## src/rtl/xpar_bridge.sv

```systemverilog
`default_nettype none
// ============================================================================
// Module  : xpar_bridge
// Brief   : CPU-to-parallel bridge fanning one access at a time out to N_CH
//           external channels; optional access timeout under XPAR_TIMEOUT_EN.
// Revision: 1.0 - initial release
// ============================================================================
module xpar_bridge #(
    parameter int DATA_W   = 32,
    parameter int ADDR_W   = 12,
    parameter int N_CH     = 4,
    parameter int TIMEOUT  = 255,
    localparam int c_ch_w  = (N_CH > 1) ? $clog2(N_CH) : 1,
    localparam int c_off_w = ADDR_W - c_ch_w
) (
    input  logic                   clk,
    input  logic                   rst,
    input  logic                   sel,
    input  logic                   we,
    input  logic [ADDR_W-1:0]      addr,
    input  logic [DATA_W-1:0]      data_in,
    output logic [DATA_W-1:0]      data_out,
    output logic                   ready,
    output logic                   err,
    input  logic                   err_clr,
    output logic [c_off_w-1:0]     par_addr,
    output logic [DATA_W-1:0]      par_out,
    output logic [N_CH-1:0]        par_re,
    output logic [N_CH-1:0]        par_we,
    input  logic [N_CH*DATA_W-1:0] par_in,
    input  logic [N_CH-1:0]        par_ack
);

    typedef enum logic [1:0] {
        IDLE   = 2'd0,
        ACCESS = 2'd1,
        DONE   = 2'd2
    } state_t;

    state_t              r_state;
    state_t              w_state_nxt;
    logic [c_ch_w-1:0]   w_ch;
    logic [N_CH-1:0]     w_onehot;
    logic                w_ch_valid;
    logic                w_sel_ack;
    logic [DATA_W-1:0]   w_sel_data;
    logic                w_expire;
    logic                w_timeout;
    logic                w_err_set;

    assign w_ch = addr[ADDR_W-1 -: c_ch_w];

    generate
        if (N_CH == (1 << c_ch_w)) begin : g_full_decode
            assign w_ch_valid = 1'b1;
        end else begin : g_part_decode
            localparam logic [c_ch_w:0] c_nch = N_CH[c_ch_w:0];
            assign w_ch_valid = ({1'b0, w_ch} < c_nch);
        end
    endgenerate

    always_comb begin
        w_onehot = '0;
        for (int i = 0; i < N_CH; i++) begin
            w_onehot[i] = (w_ch == c_ch_w'(i));
        end
    end

    // The live strobe doubles as the latched channel select, so only the
    // addressed channel's ack and read data can reach the core.
    assign w_sel_ack = |(par_ack & (par_re | par_we));

    always_comb begin
        w_sel_data = '0;
        for (int i = 0; i < N_CH; i++) begin
            if (par_re[i]) begin
                w_sel_data = par_in[i*DATA_W +: DATA_W];
            end
        end
    end

`ifdef XPAR_TIMEOUT_EN
    localparam int c_cnt_w = ($clog2(TIMEOUT + 1) > 0) ? $clog2(TIMEOUT + 1) : 1;

    logic [c_cnt_w-1:0] r_cnt;

    always_ff @(posedge clk or negedge rst) begin
        if (!rst) begin
            r_cnt <= '0;
        end else if (r_state == ACCESS) begin
            r_cnt <= r_cnt + 1'b1;
        end else begin
            r_cnt <= '0;
        end
    end

    assign w_expire = (r_state == ACCESS) && (r_cnt == c_cnt_w'(TIMEOUT - 1));
`else
    assign w_expire = 1'b0;
`endif

    // An ack in the expiry cycle still completes the access cleanly.
    assign w_timeout = w_expire & ~w_sel_ack;
    assign w_err_set = ((r_state == IDLE) & sel & ~w_ch_valid)
                     | ((r_state == ACCESS) & w_timeout);

    always_ff @(posedge clk or negedge rst) begin
        if (!rst) begin
            r_state <= IDLE;
        end else begin
            r_state <= w_state_nxt;
        end
    end

    always_comb begin
        w_state_nxt = r_state;
        case (r_state)
            IDLE: begin
                if (sel) begin
                    w_state_nxt = w_ch_valid ? ACCESS : DONE;
                end
            end
            ACCESS: begin
                if (w_sel_ack || w_expire) begin
                    w_state_nxt = DONE;
                end
            end
            DONE:    w_state_nxt = IDLE;
            default: w_state_nxt = IDLE;
        endcase
    end

    assign ready = (r_state == DONE);

    always_ff @(posedge clk or negedge rst) begin
        if (!rst) begin
            data_out <= '0;
            err      <= 1'b0;
            par_addr <= '0;
            par_out  <= '0;
            par_re   <= '0;
            par_we   <= '0;
        end else begin
            case (r_state)
                IDLE: begin
                    if (sel) begin
                        par_addr <= addr[c_off_w-1:0];
                        par_out  <= data_in;
                        if (w_ch_valid) begin
                            par_re <= we ? '0 : w_onehot;
                            par_we <= we ? w_onehot : '0;
                        end else if (!we) begin
                            // Reads of a missing channel return zero; writes keep data_out.
                            data_out <= '0;
                        end
                    end
                end
                ACCESS: begin
                    if (w_sel_ack || w_expire) begin
                        par_re <= '0;
                        par_we <= '0;
                        if (|par_re) begin
                            data_out <= w_sel_ack ? w_sel_data : '0;
                        end
                    end
                end
                default: ;
            endcase
            err <= w_err_set | (err & ~err_clr);
        end
    end

endmodule
`default_nettype wire

```

## config.mk

```make
export PLATFORM = asap7
export DESIGN_NAME = xpar_bridge
export DESIGN_NICKNAME = d
export VERILOG_FILES = /design/src/rtl/xpar_bridge.sv
export SDC_FILE = /design/constraint.sdc
export NUM_CORES = 1
export LEC_CHECK = 0
export BUFFER_PORTS_ARGS = -buffer_cell BUFx2_ASAP7_75t_R
export CAP_MARGIN = 20
export CORE_ASPECT_RATIO = 1.2
export CORE_MARGIN = 2
export CORE_UTILIZATION = 45
export CORNER = TC
export DETAILED_ROUTE_END_ITERATION = 10
export GPL_ROUTABILITY_DRIVEN = 0
export PLACE_DENSITY_LB_ADDON = 0.3
export SLEW_MARGIN = 20
export SYNTH_ARGS = -nofsm -noshare
export SYNTH_HDL_FRONTEND = slang
export SYNTH_SLANG_ARGS = --single-unit
```

## constraint.sdc

```tcl
# times in ps, capacitances in fF
create_clock -name clk -period 340 [get_ports clk]
set_input_delay 34 -clock clk [delete_from_list [all_inputs] [get_ports clk]]
set_output_delay 34 -clock clk [all_outputs]
set_load 1 [all_outputs]
```

# == Word-level counts from Yosys, hierarchy flattened ==
# Index checks and enable logic that the tools add are counted.
# W data, S select, Z words.
# totals
register_bits,85
word_cells,41
output_inout_bits,84
inputBits,181
# op_classes
n_eq_ne,7
n_reduce_logical,9
mux,14
bitwise_logic,4
# ops
cell,n
$mux W32,4
$mux W4,5
$pmux W4 S2,2
$reduce_or A4 Y1,2
$eq A2 B2 Y1 const B,3
$reduce_and A3 Y1,2
$and A4 B4 Y4,1
$eq A2 B1 Y1 const B,2
$logic_not A2 Y1,2
$mux W2,2
$ne A2 B2 Y1 const B,2
$or A4 B4 Y4,1
$pmux W2 S2,1
$reduce_and A2 Y1,2
$reduce_bool A2 Y1,1
$and A1 B1 Y1,1
$not A1 Y1,1

# == Logic depth before layout (Yosys ltp) ==
# Gate-level depths: netlist (run 1).
# logic_depth
word_depth,5
ltp_mapped,7
ltp_nobuf,5

# == Least setup slack after synthesis (run 1) ==
# Ideal clock, no wire load.
# synth_path
path_kind,flip-flop to flip-flop
startpoint,register par_re[2]
endpoint,register data_out[10]
setup_slack_ps,93.1
synth_period_minus_slack_ps,246.9
n_path_buf,2
required_time_ps,321.2
t_arrival_ps,228.1
setup_time_ps,18.8
path_stages_with_launch,8
cell_sequence,DFFASRHQNx1 BUFx6f NAND2x1 AO22x1 OAI21x1 BUFx6f NAND2x1 OA21x2
# synth_between
elab_chain_len,4
word_cells_on_any_way,7
cone_classes,mux (2); bitwise (2); reduce/logical (3)
# synth_lines
element,line,source
"start, declared",28,"output logic [N_CH-1:0] par_re,"
"start signal, assigned",150,par_re <= we ? '0 : w_onehot;
$or A4 B4 Y4,71,assign w_sel_ack = |(par_ack & (par_re | par_we));
$and A4 B4 Y4,71,
$reduce_or A4 Y1,71,
$reduce_and A3 Y1 (no source line),-,
"end signal, assigned",163,data_out <= w_sel_ack ? w_sel_data : '0;
"end, declared",22,"output logic [DATA_W-1:0] data_out,"
# Parallel ways exist; a longest one is shown, timed or not.
# A chain may end at the register's enable or synchronous reset.

# == Worst setup path after layout (run 1) ==
# layout_path
startpoint,register par_re[3]
endpoint,output par_re[3]
# No word-level cell between the ends.

==> results.md, run 1 <==
* Final setup viols at 0
* Number of global-route vias before repair at 5767
* Worst Tran Pin Value at 141 ps
* Arr. time, crit path at 273 ps
* Synth top area share at 0.476
* # clock sinks at 85
* H-tree depth at 3
* Achievable Freq at about 3300 MHz
* Critical Path RT at roughly 310 ps
* Hold Path Class: input pin to register
* R2R Path Start: par_re[2]$_DFFE_PN0P_
* CTS tree: done
* Setup bufs post-CTS at 0
* Share of layout cells above drive strength 1 at 0.508
* Distinct cells, synth at 25
* VDD IR max at 7.64 mV
* Gr usage total at 0.0913
* Hold Path Sink: par_out[10]$_DFFE_PN0P_
* R2R cell count at 6
* Total die area at 265 sq um
* Post-CTS Hold Fix Bufs at 7
* Post-layout util at 0.646
* Worst-Skew Late Latency at 63 ps
* Largest net degree at the start of global routing at 63
* Buf+Inv Stages, Crit Path at 3
* First drt pass iteration count at 4
* Hold WS at 3.95 ps
* CORE AREA at 147 sq um
* DRC viols at 0
* Most area-consuming cells after synthesis: DFFASRHQNx1, OA21x2, AO221x1
* Clock slew at reported path FFs at 25 ps
* Hold depth at 3
* Slew Limit Headroom at 0.559
* Longest Clk Path Bufs at 2
* Post-Syn Area at around 68 sq um
* Setup crit start kind: register
* Vias at 5999
* Iter 0 DRT Violations at around 180
* Crit-path leading delay family: buffers and inverters
* I/O Pins at 265
* Period minus WS final at 307 ps
* Crit-path max FO at 18
* Total gr overflow at 0
* Post-route setup TNS at 0 ps
* Dominant cell type by area after synthesis: DFFASRHQNx1
* Final net count at 1025
* Worst Hold Launch: data_in[10]
* Crit path kind: register to output pin
* CTS buffer count at 9
* Worst R2R End: data_out[26]$_DFFE_PN0P_
* Leak Pwr at 68.5 nW
* Design area at 95.0 sq um
* Skew final at 4.33 ps
* Global-route wire length before repair at 3050 um
* Vias per cell at 6.34
* Cell count after synthesis at roughly 480
* Hpwl dp at about 1700 um
* Unrepaired setup endpoints after global routing: false
* Final Cycle Share at 0.903
* Critical path cell sequence: INVx1 -> BUFx3 -> BUFx2
* Die H at approximately 17 um
* Area growth, synth to finish at 40.4%
* Register bit total from synthesis at 85
* Design Power at 1.60 mW
* Maxcap violations at 0
* CP peak stage delay at 75 ps
* Post-CTS resize count at 0
* Mean Syn Cell Area at approximately 0.14 sq um
* Drt wl/cell at 2.21 um
* Row count at just under 50
* Final Slew Violations at 0
* Placed Area at 91.9 sq um
* Routed Antenna Nets at 0
* R2R Setup Slk at 54 ps
* CP Capture Type: output pin
* DRT Wirelength at roughly 2100 um
* # port buffers at about 260
* Outcome: complete, no violations
* Root buf cell: BUFx4
* Hold Vio Cnt, Final at 0
* Total number of yosys warnings at 1
* Initial Util at 0.460
* Power Density at 16800 mW/mm^2
* ANT cells at 0
* Sequential-to-total area share from yosys stat at 0.476
* Slowest stage cell, crit path: DFFASRHQNx1
* Die Span X at 15.2 um
## worst max path at each step
stage / depth (start not counted) / to / slack [ps] / startpoint
after global routing: 3 / par_re[3] / 16 / par_re[3]$_DFFE_PN0P_
after CTS: 3 / par_re[3] / 31 / par_re[3]$_DFFE_PN0P_
final: 3 / par_re[3] / 33 / par_re[3]$_DFFE_PN0P_
after floorplan: 7 / data_out[10]$_DFFE_PN0P_ / 93 / par_re[2]$_DFFE_PN0P_
after global placement: 6 / data_out[13]$_DFFE_PN0P_ / 67 / par_re[2]$_DFFE_PN0P_
after detailed placement: 5 / data_out[13]$_DFFE_PN0P_ / 62 / par_re[2]$_DFFE_PN0P_
## synth_stat cells
cell type / number
INVx1: 88
DFFASRHQNx1: 85
OA21x2: 65
AND2x2: 44
AO21x1: 41
NAND2x1: 37
AO22x1: 33
AO221x1: 32
BUFx2: 27
AO32x1: 8
BUFx3: 4
BUFx6f: 4
NOR2x1: 2
AND3x1: 1
AND4x1: 1
AO22x2: 1
BUFx4f: 1
NOR2x2: 1
NOR3x1: 1
OA211x2: 1
OAI21x1: 1
OR2x2: 1
OR3x1: 1
OR4x1: 1
TIEHIx1: 1
## cell families (layout without fill, tap and decap cells)
kind of cell / Yosys count / in the layout / share of synthesized area
AO/OA/AOI/OAI: 182 / 182 / 0.303
buffers and inverters: 124 / 406 / 0.101
AND/OR/NAND/NOR: 90 / 90 / 0.119
flip-flops: 85 / 85 / 0.476
other: 1 / 85 / 0.000646
## area by class of cell
type,count,area (sq um)
Clock buffer,11,1.06
Clock inverter,4,0.306
Fill cell,786,52.1
Inverter,88,3.85
Multi-Input combinational cell,272,28.6
Sequential cell,85,32.2
Tap cell,98,2.86
Tie cell,85,3.72
Timing Repair Buffer,303,22.5
## registers in the layout (all words and copies together) (netlist names)
register  cells
data_out     32
par_we        4
err           1
par_addr     10
r_state       2
par_out      32
par_re        4
## through the flow
stage	instances	worst slack, ps
5_1_grt	946	16.0
4_1_cts	928	31.2
6_report	946	33.0
2_1_floorplan	566	93.1
3_5_place_dp	906	62.3
3_3_place_gp	906	67.0
## power breakdown
part	internal, mW	total [mW]	leakage, nW	switching (mW)
clock network	0.0584	0.153	1.54	0.0947
registers	0.486	0.559	14.8	0.0731
logic	0.490	0.888	52.1	0.398
total	1.03	1.60	68.5	0.566
## routing by layer
| layer | up-vias | share of wire | routed length [um] | GRT usage |
|---|---|---|---|---|
| M1 | 2266 | - | - | - |
| M2 | 3068 | 0.29 | 599 | 0.161 |
| M3 | 494 | 0.45 | 945 | 0.175 |
| M4 | 169 | 0.15 | 322 | 0.0578 |
| M5 | 2 | 0.11 | 220 | 0.0585 |
| M6 | 0 | 0 | 0 | 0 |
| M7 | - | 0 | 0 | 0 |
## cells in the final DEF, fill, tap and decap left out, types with 9 or more instances in the layout
cell type      n
BUFx2        291
INVx1         88
DFFASRHQNx1   85
TIEHIx1       85
OA21x2        65
AND2x2        44
AO21x1        41
NAND2x1       37
AO22x1        33
AO221x1       32
BUFx3         11
BUFx4          9
## worst register-to-register path, stage by stage, from the launching register on
cell and delay (ps):
DFFASRHQNx1 74, NAND2x1 17, AO22x1 33, OAI21x1 45, BUFx6f 51, NAND2x1 26
OA21x2 24
Power figures use the tool's default switching activity.
==> run 2: changes to the inputs <==
Settings changed: CORE_UTILIZATION 45 to 43.
==> run 2 against run 1 <==
Against the previous run: via count hardly changed; critical path depth is 1 higher; non-clock buffer count is 7 higher; global-route usage is 0.13 points lower.
==> results.md, run 2 (synthesis results as in run 1) <==
* Outcome: complete, no violations
* Gr usage total at 0.0900
* Hold Path Class: input pin to async pin
* # clock sinks at 85
* WL M3 at about 940 um
* Vias per cell at 6.28
* Drt wl/cell at around 2.2 um
* CTS tree: done
* Period minus WS final at between 300 and 400 ps
* R2R cell count at 6
* Setup crit start kind: register
* I/O Pins at 265
* Final net count at 1032
* Row count at 50
* Critical path cell sequence: BUFx4f -> INVx1 -> BUFx4f -> BUFx2
* Leak Pwr at 68.9 nW
* Worst R2R End: data_out[29]$_DFFE_PN0P_
* Number of global-route vias before repair at 5827
* DRC viols at 0
* Global-route wire length before repair at 3150 um
* Maxcap violations at 0
* CP Capture Type: output pin
* Iter 0 DRT Violations at 147
* H-tree depth at 3
* M2 Wirelength at 624 um
* Cell with the most instances on the worst path: BUFx4f
* Worst-Skew Late Latency at 64 ps
* Storage element area at 32.2 sq um
* Post-layout util at 0.624
* Filler cell count at 829
* R2R Setup Slk at 49 ps
* Final setup viols at 0
* Most frequent cells in the layout: BUFx2, INVx1, DFFASRHQNx1, TIEHIx1, OA21x2
* DRT Wirelength at 2100 um
* Post-route setup TNS at 0 ps
* Initial Util at 0.440
* Share of layout cells above drive strength 1 at 0.512
* Hold Vio Cnt, Final at 0
* Routed Antenna Nets at 0
* Vias at between 5000 and 6000
* CORE AREA at 154 sq um
* Area growth, synth to finish at 41.8%
* Largest net degree at the start of global routing at 65
* CTS buffer count at 9
* Area of the multi-input gates at 28.6 sq um
* Hpwl dp at 1690 um
* CP peak stage delay at 73 ps
* ANT cells at 0
* Slowest stage cell, crit path: DFFASRHQNx1
* Achievable Freq at 3180 MHz
* # port buffers at 264
* Critical Path RT at 306 ps
* Arr. time, crit path at roughly 280 ps
* Slew Limit Headroom at 0.456
* DR WL M4 at ~260 um
* Die H at 17.7 um
* Power Density at 16700 mW/mm^2
* Final Cycle Share at 0.924
* Worst Tran Pin Value at 174 ps
* Total gr overflow at 0
* R2R Path Start: par_re[2]$_DFFE_PN0P_
* Crit-path leading delay family: buffers and inverters
* Setup bufs post-CTS at 0
* Total die area at 274 sq um
* Root buf cell: BUFx4
* Largest regs: data_out x32, par_out x32, par_addr x10
* Final Slew Violations at 0
* Crit-path max FO at 33
* Longest Clk Path Bufs at 2
* Clock slew at reported path FFs at 29 ps
* Hold WS at 3.54 ps
* Skew final at 3.99 ps
* Buf+Inv Stages, Crit Path at 4
* Unrepaired setup endpoints after global routing: false
* VDD IR max at 4.04 mV
* Die Span X at 15.5 um
* Commonest non-fill, non-tap cell in the layout: BUFx2
* Crit path kind: register to output pin
* First drt pass iteration count at 4
==> run 2: per-layer routing <==
| layer | GRT usage | vias up | share of wire |
|---|---|---|---|
| M1 | - | 2280 | - |
| M5 | 0.0710 | 4 | 0.13 |
| M6 | 0 | 0 | 0 |
| M4 | 0.0529 | 188 | 0.12 |
| M3 | 0.171 | 432 | 0.45 |
| M7 | 0 | - | 0 |
| M2 | 0.152 | 3092 | 0.30 |
==> run 2: worst max-delay path by stage <==
stage | startpoint | to | slack (ps) | cells past startpoint
2_1_floorplan | par_re[2]$_DFFE_PN0P_ | data_out[10]$_DFFE_PN0P_ | 93 | 7
3_3_place_gp | par_re[3]$_DFFE_PN0P_ | data_out[7]$_DFFE_PN0P_ | 76 | 5
3_5_place_dp | par_re[3]$_DFFE_PN0P_ | data_out[17]$_DFFE_PN0P_ | 73 | 5
4_1_cts | par_re[3]$_DFFE_PN0P_ | par_re[3] | 7 | 4
5_1_grt | par_re[3]$_DFFE_PN0P_ | par_re[3] | 8 | 4
6_report | par_re[3]$_DFFE_PN0P_ | par_re[3] | 26 | 4
==> run 2: power breakdown <==
part | internal [mW] | switching (mW)
Clock | 0.0581 | 0.109
Sequential | 0.486 | 0.0717
Combinational | 0.488 | 0.392
Total | 1.03 | 0.572
==> run 2: final cells by class <==
cell class / count / area share
inverters: 88 / 0.0401
tie cells: 85 / 0.0387
well taps: 100 / 0.0304
clock buffers: 9 / 0.00957
repair buffers: 310 / 0.240
multi-input cells: 272 / 0.298
clock inverters: 6 / 0.00820
flip-flops and latches: 85 / 0.336
==> run 2: worst register-to-register path, delay by kind of cell, from the launching register on <==
kind / cells / stage delay, ps
and+or+nand+nor: 2 / 98
DFF: 1 / 75
buffers and inverters: 1 / 29
AOI/OAI and AO/OA: 3 / 73
==> run 2: what timing repair did <==
item                       in CTS  in global routing
hold endpoints to repair       49                 22
setup endpoints to repair       0                  1
resized for setup               0                  3
hold buffers                   13                 22
==> run 2: through the flow <==
step	setup slack (ps)	instances	total power [mW]	instance area (sq um)
after CTS	7.37	933	1.61	94.3
after floorplan	93.1	566	1.20	71.4
final	25.8	955	1.60	96.0
after global routing	8.16	955	1.67	96.0
after detailed placement	73.0	905	1.44	91.6
after global placement	76.1	905	1.43	91.6
==> run 3: changes to the inputs <==
Settings changed: BUFFER_PORTS_ARGS -buffer_cell BUFx2_ASAP7_75t_R to not set, DONT_BUFFER_PORTS set to 1.
==> run 3 against run 2 <==
Against the previous run: routed wire length down 1.9%; worst setup slack better by 20 ps; global-route usage down 0.31 points; first-iteration DRC count up 28%; critical path type unchanged; largest power group unchanged.
==> results.md, run 3 (synthesis results as in run 1) <==
* Placed Area at 72.6 sq um
* CP Launch Point: par_re[3]$_DFFE_PN0P_
* ANT cells at 0
* Post-CTS Hold Fix Bufs at just over 100
* Global-route wire length before repair at 3000 um
* Arr. time, crit path at 261 ps
* Vias at 5489
* VDD IR max at 3.59 mV
* Hold Path Class: input pin to register
* Worst Tran Pin Value at 131 ps
* Outcome: complete, no violations
* CP Capture Type: output pin
* Critical Path RT at a little over 300 ps
* Hpwl dp at 1550 um
* Period minus WS final at a little under 300 ps
* Largest regs: data_out x32, par_out x32, par_addr x10
* Total die area at roughly 270 sq um
* R2R cell count at 5
* Routed Antenna Nets at 0
* Design Power at around 1.5 mW
* Skew final at between 4 and 5 ps
* Total gr overflow at 0
* Initial Util at 0.440
* Final net count at 851
* # clock sinks at 85
* Leak Pwr at between 50 and 60 nW
* CP endpoint: par_re[3]
* Row count at 50
* Final Cycle Share at 0.866
* Vias per cell at 7.09
* Number of global-route vias before repair at 5191
* Filler cell count at 770
* Setup bufs post-CTS at 0
* Final Slew Violations at 0
* Setup WS pre-CTS at 66.3 ps
* Unrepaired setup endpoints after global routing: false
* Worst R2R End: data_out[2]$_DFFE_PN0P_
* CTS buffer count at 9
* DRC viols at 0
* Achievable Freq at 3400 MHz
* Iter 0 DRT Violations at 188
* Root buf cell: BUFx4
* Hold Vio Cnt, Final at 0
* Area growth, synth to finish at 22.2%
* # port buffers at 0
* Power Density at 17800 mW/mm^2
* Post-route setup TNS at 0 ps
* Final setup viols at 0
* H-tree depth at 3
* Gr usage total at 0.0870
* I/O Pins at 265
* Crit-path max FO at 33
* R2R Setup Slk at 56 ps
* Largest net degree at the start of global routing at around 70
* Slew Limit Headroom at 0.591
* Setup crit start kind: register
* CORE AREA at 154 sq um
* First drt pass iteration count at 4
* R2R Path Start: par_re[0]$_DFFE_PN0P_
* Commonest non-fill, non-tap cell in the layout: BUFx2
* CTS tree: done
* DRT Wirelength at 2060 um
* Maxcap violations at 0
* Longest Clk Path Bufs at 2
* Die H at 17.7 um
* Design area at about 83 sq um
* Post-layout util at 0.538
* Most frequent cells in the layout: BUFx2, INVx1, DFFASRHQNx1, TIEHIx1, OA21x2
* Share of layout cells above drive strength 1 at 0.381
* Clock slew at reported path FFs at 28 ps
* Drt wl/cell at 2.66 um
* Crit path kind: register to output pin
* Die Span X at 15.5 um
* Final worst slack at ~45 ps
* Worst-Skew Late Latency at 65 ps
run 3: changes by cell type in the layout (fill, tap and decap cells not counted):
cell	previous run	this run
BUFx4f	2	0
BUFx3	7	13
INVx5	1	3
INVx4	2	1
INVx6	1	0
BUFx8	0	1
BUFx2	299	114
BUFx10	1	0
run 3: worst min path at each step:
| stage | startpoint | endpoint | cells after the start |
|---|---|---|---|
| final | data_in[12] | par_out[12]$_DFFE_PN0P_ | 3 |
| after global routing | data_in[24] | par_out[24]$_DFFE_PN0P_ | 3 |
| after CTS | addr[1] | par_addr[1]$_DFFE_PN0P_ | 3 |
| after detailed placement | rst | par_out[14]$_DFFE_PN0P_ | 0 |
| after global placement | rst | par_out[14]$_DFFE_PN0P_ | 0 |
| after floorplan | rst | data_out[0]$_DFFE_PN0P_ | 0 |
run 3: layer usage:
| metal | track usage | vias to the layer above | wire (um) |
|---|---|---|---|
| M1 | - | 1918 | - |
| M2 | 0.150 | 2847 | 585 |
| M3 | 0.169 | 535 | 934 |
| M4 | 0.0504 | 189 | 299 |
| M5 | 0.0617 | 0 | 238 |
| M6 | 0 | 0 | 0 |
| M7 | 0 | - | 0 |
run 3: per-stage QoR:
step | hold slack [ps] | cells
after floorplan | 12.8 | 566
after global placement | 15.0 | 644
after detailed placement | 14.8 | 644
after CTS | 0.0160 | 762
after global routing | 0.228 | 774
final | 3.28 | 774
run 3: layout make-up:
class                      count  area [sq um]  area share
sequential                    85          32.2       0.389
multi-input combinational    272          28.6       0.345
timing repair buffer         129          9.77       0.118
inverter                      88          3.85      0.0465
tie                           85          3.72      0.0449
tap                          100          2.92      0.0352
clock buffer                   9         0.919      0.0111
clock inverter                 6         0.787     0.00952
run 3: where the power goes:
| part | internal, mW | switching, mW |
|---|---|---|
| Combinational | 0.380 | 0.362 |
| Sequential | 0.486 | 0.0734 |
| Clock | 0.0583 | 0.109 |
run 3: worst max-delay path, stage by stage, from the launching register on:
cell         delay (ps)
DFFASRHQNx1          72
BUFx3                46
INVx1                27
BUFx3                34
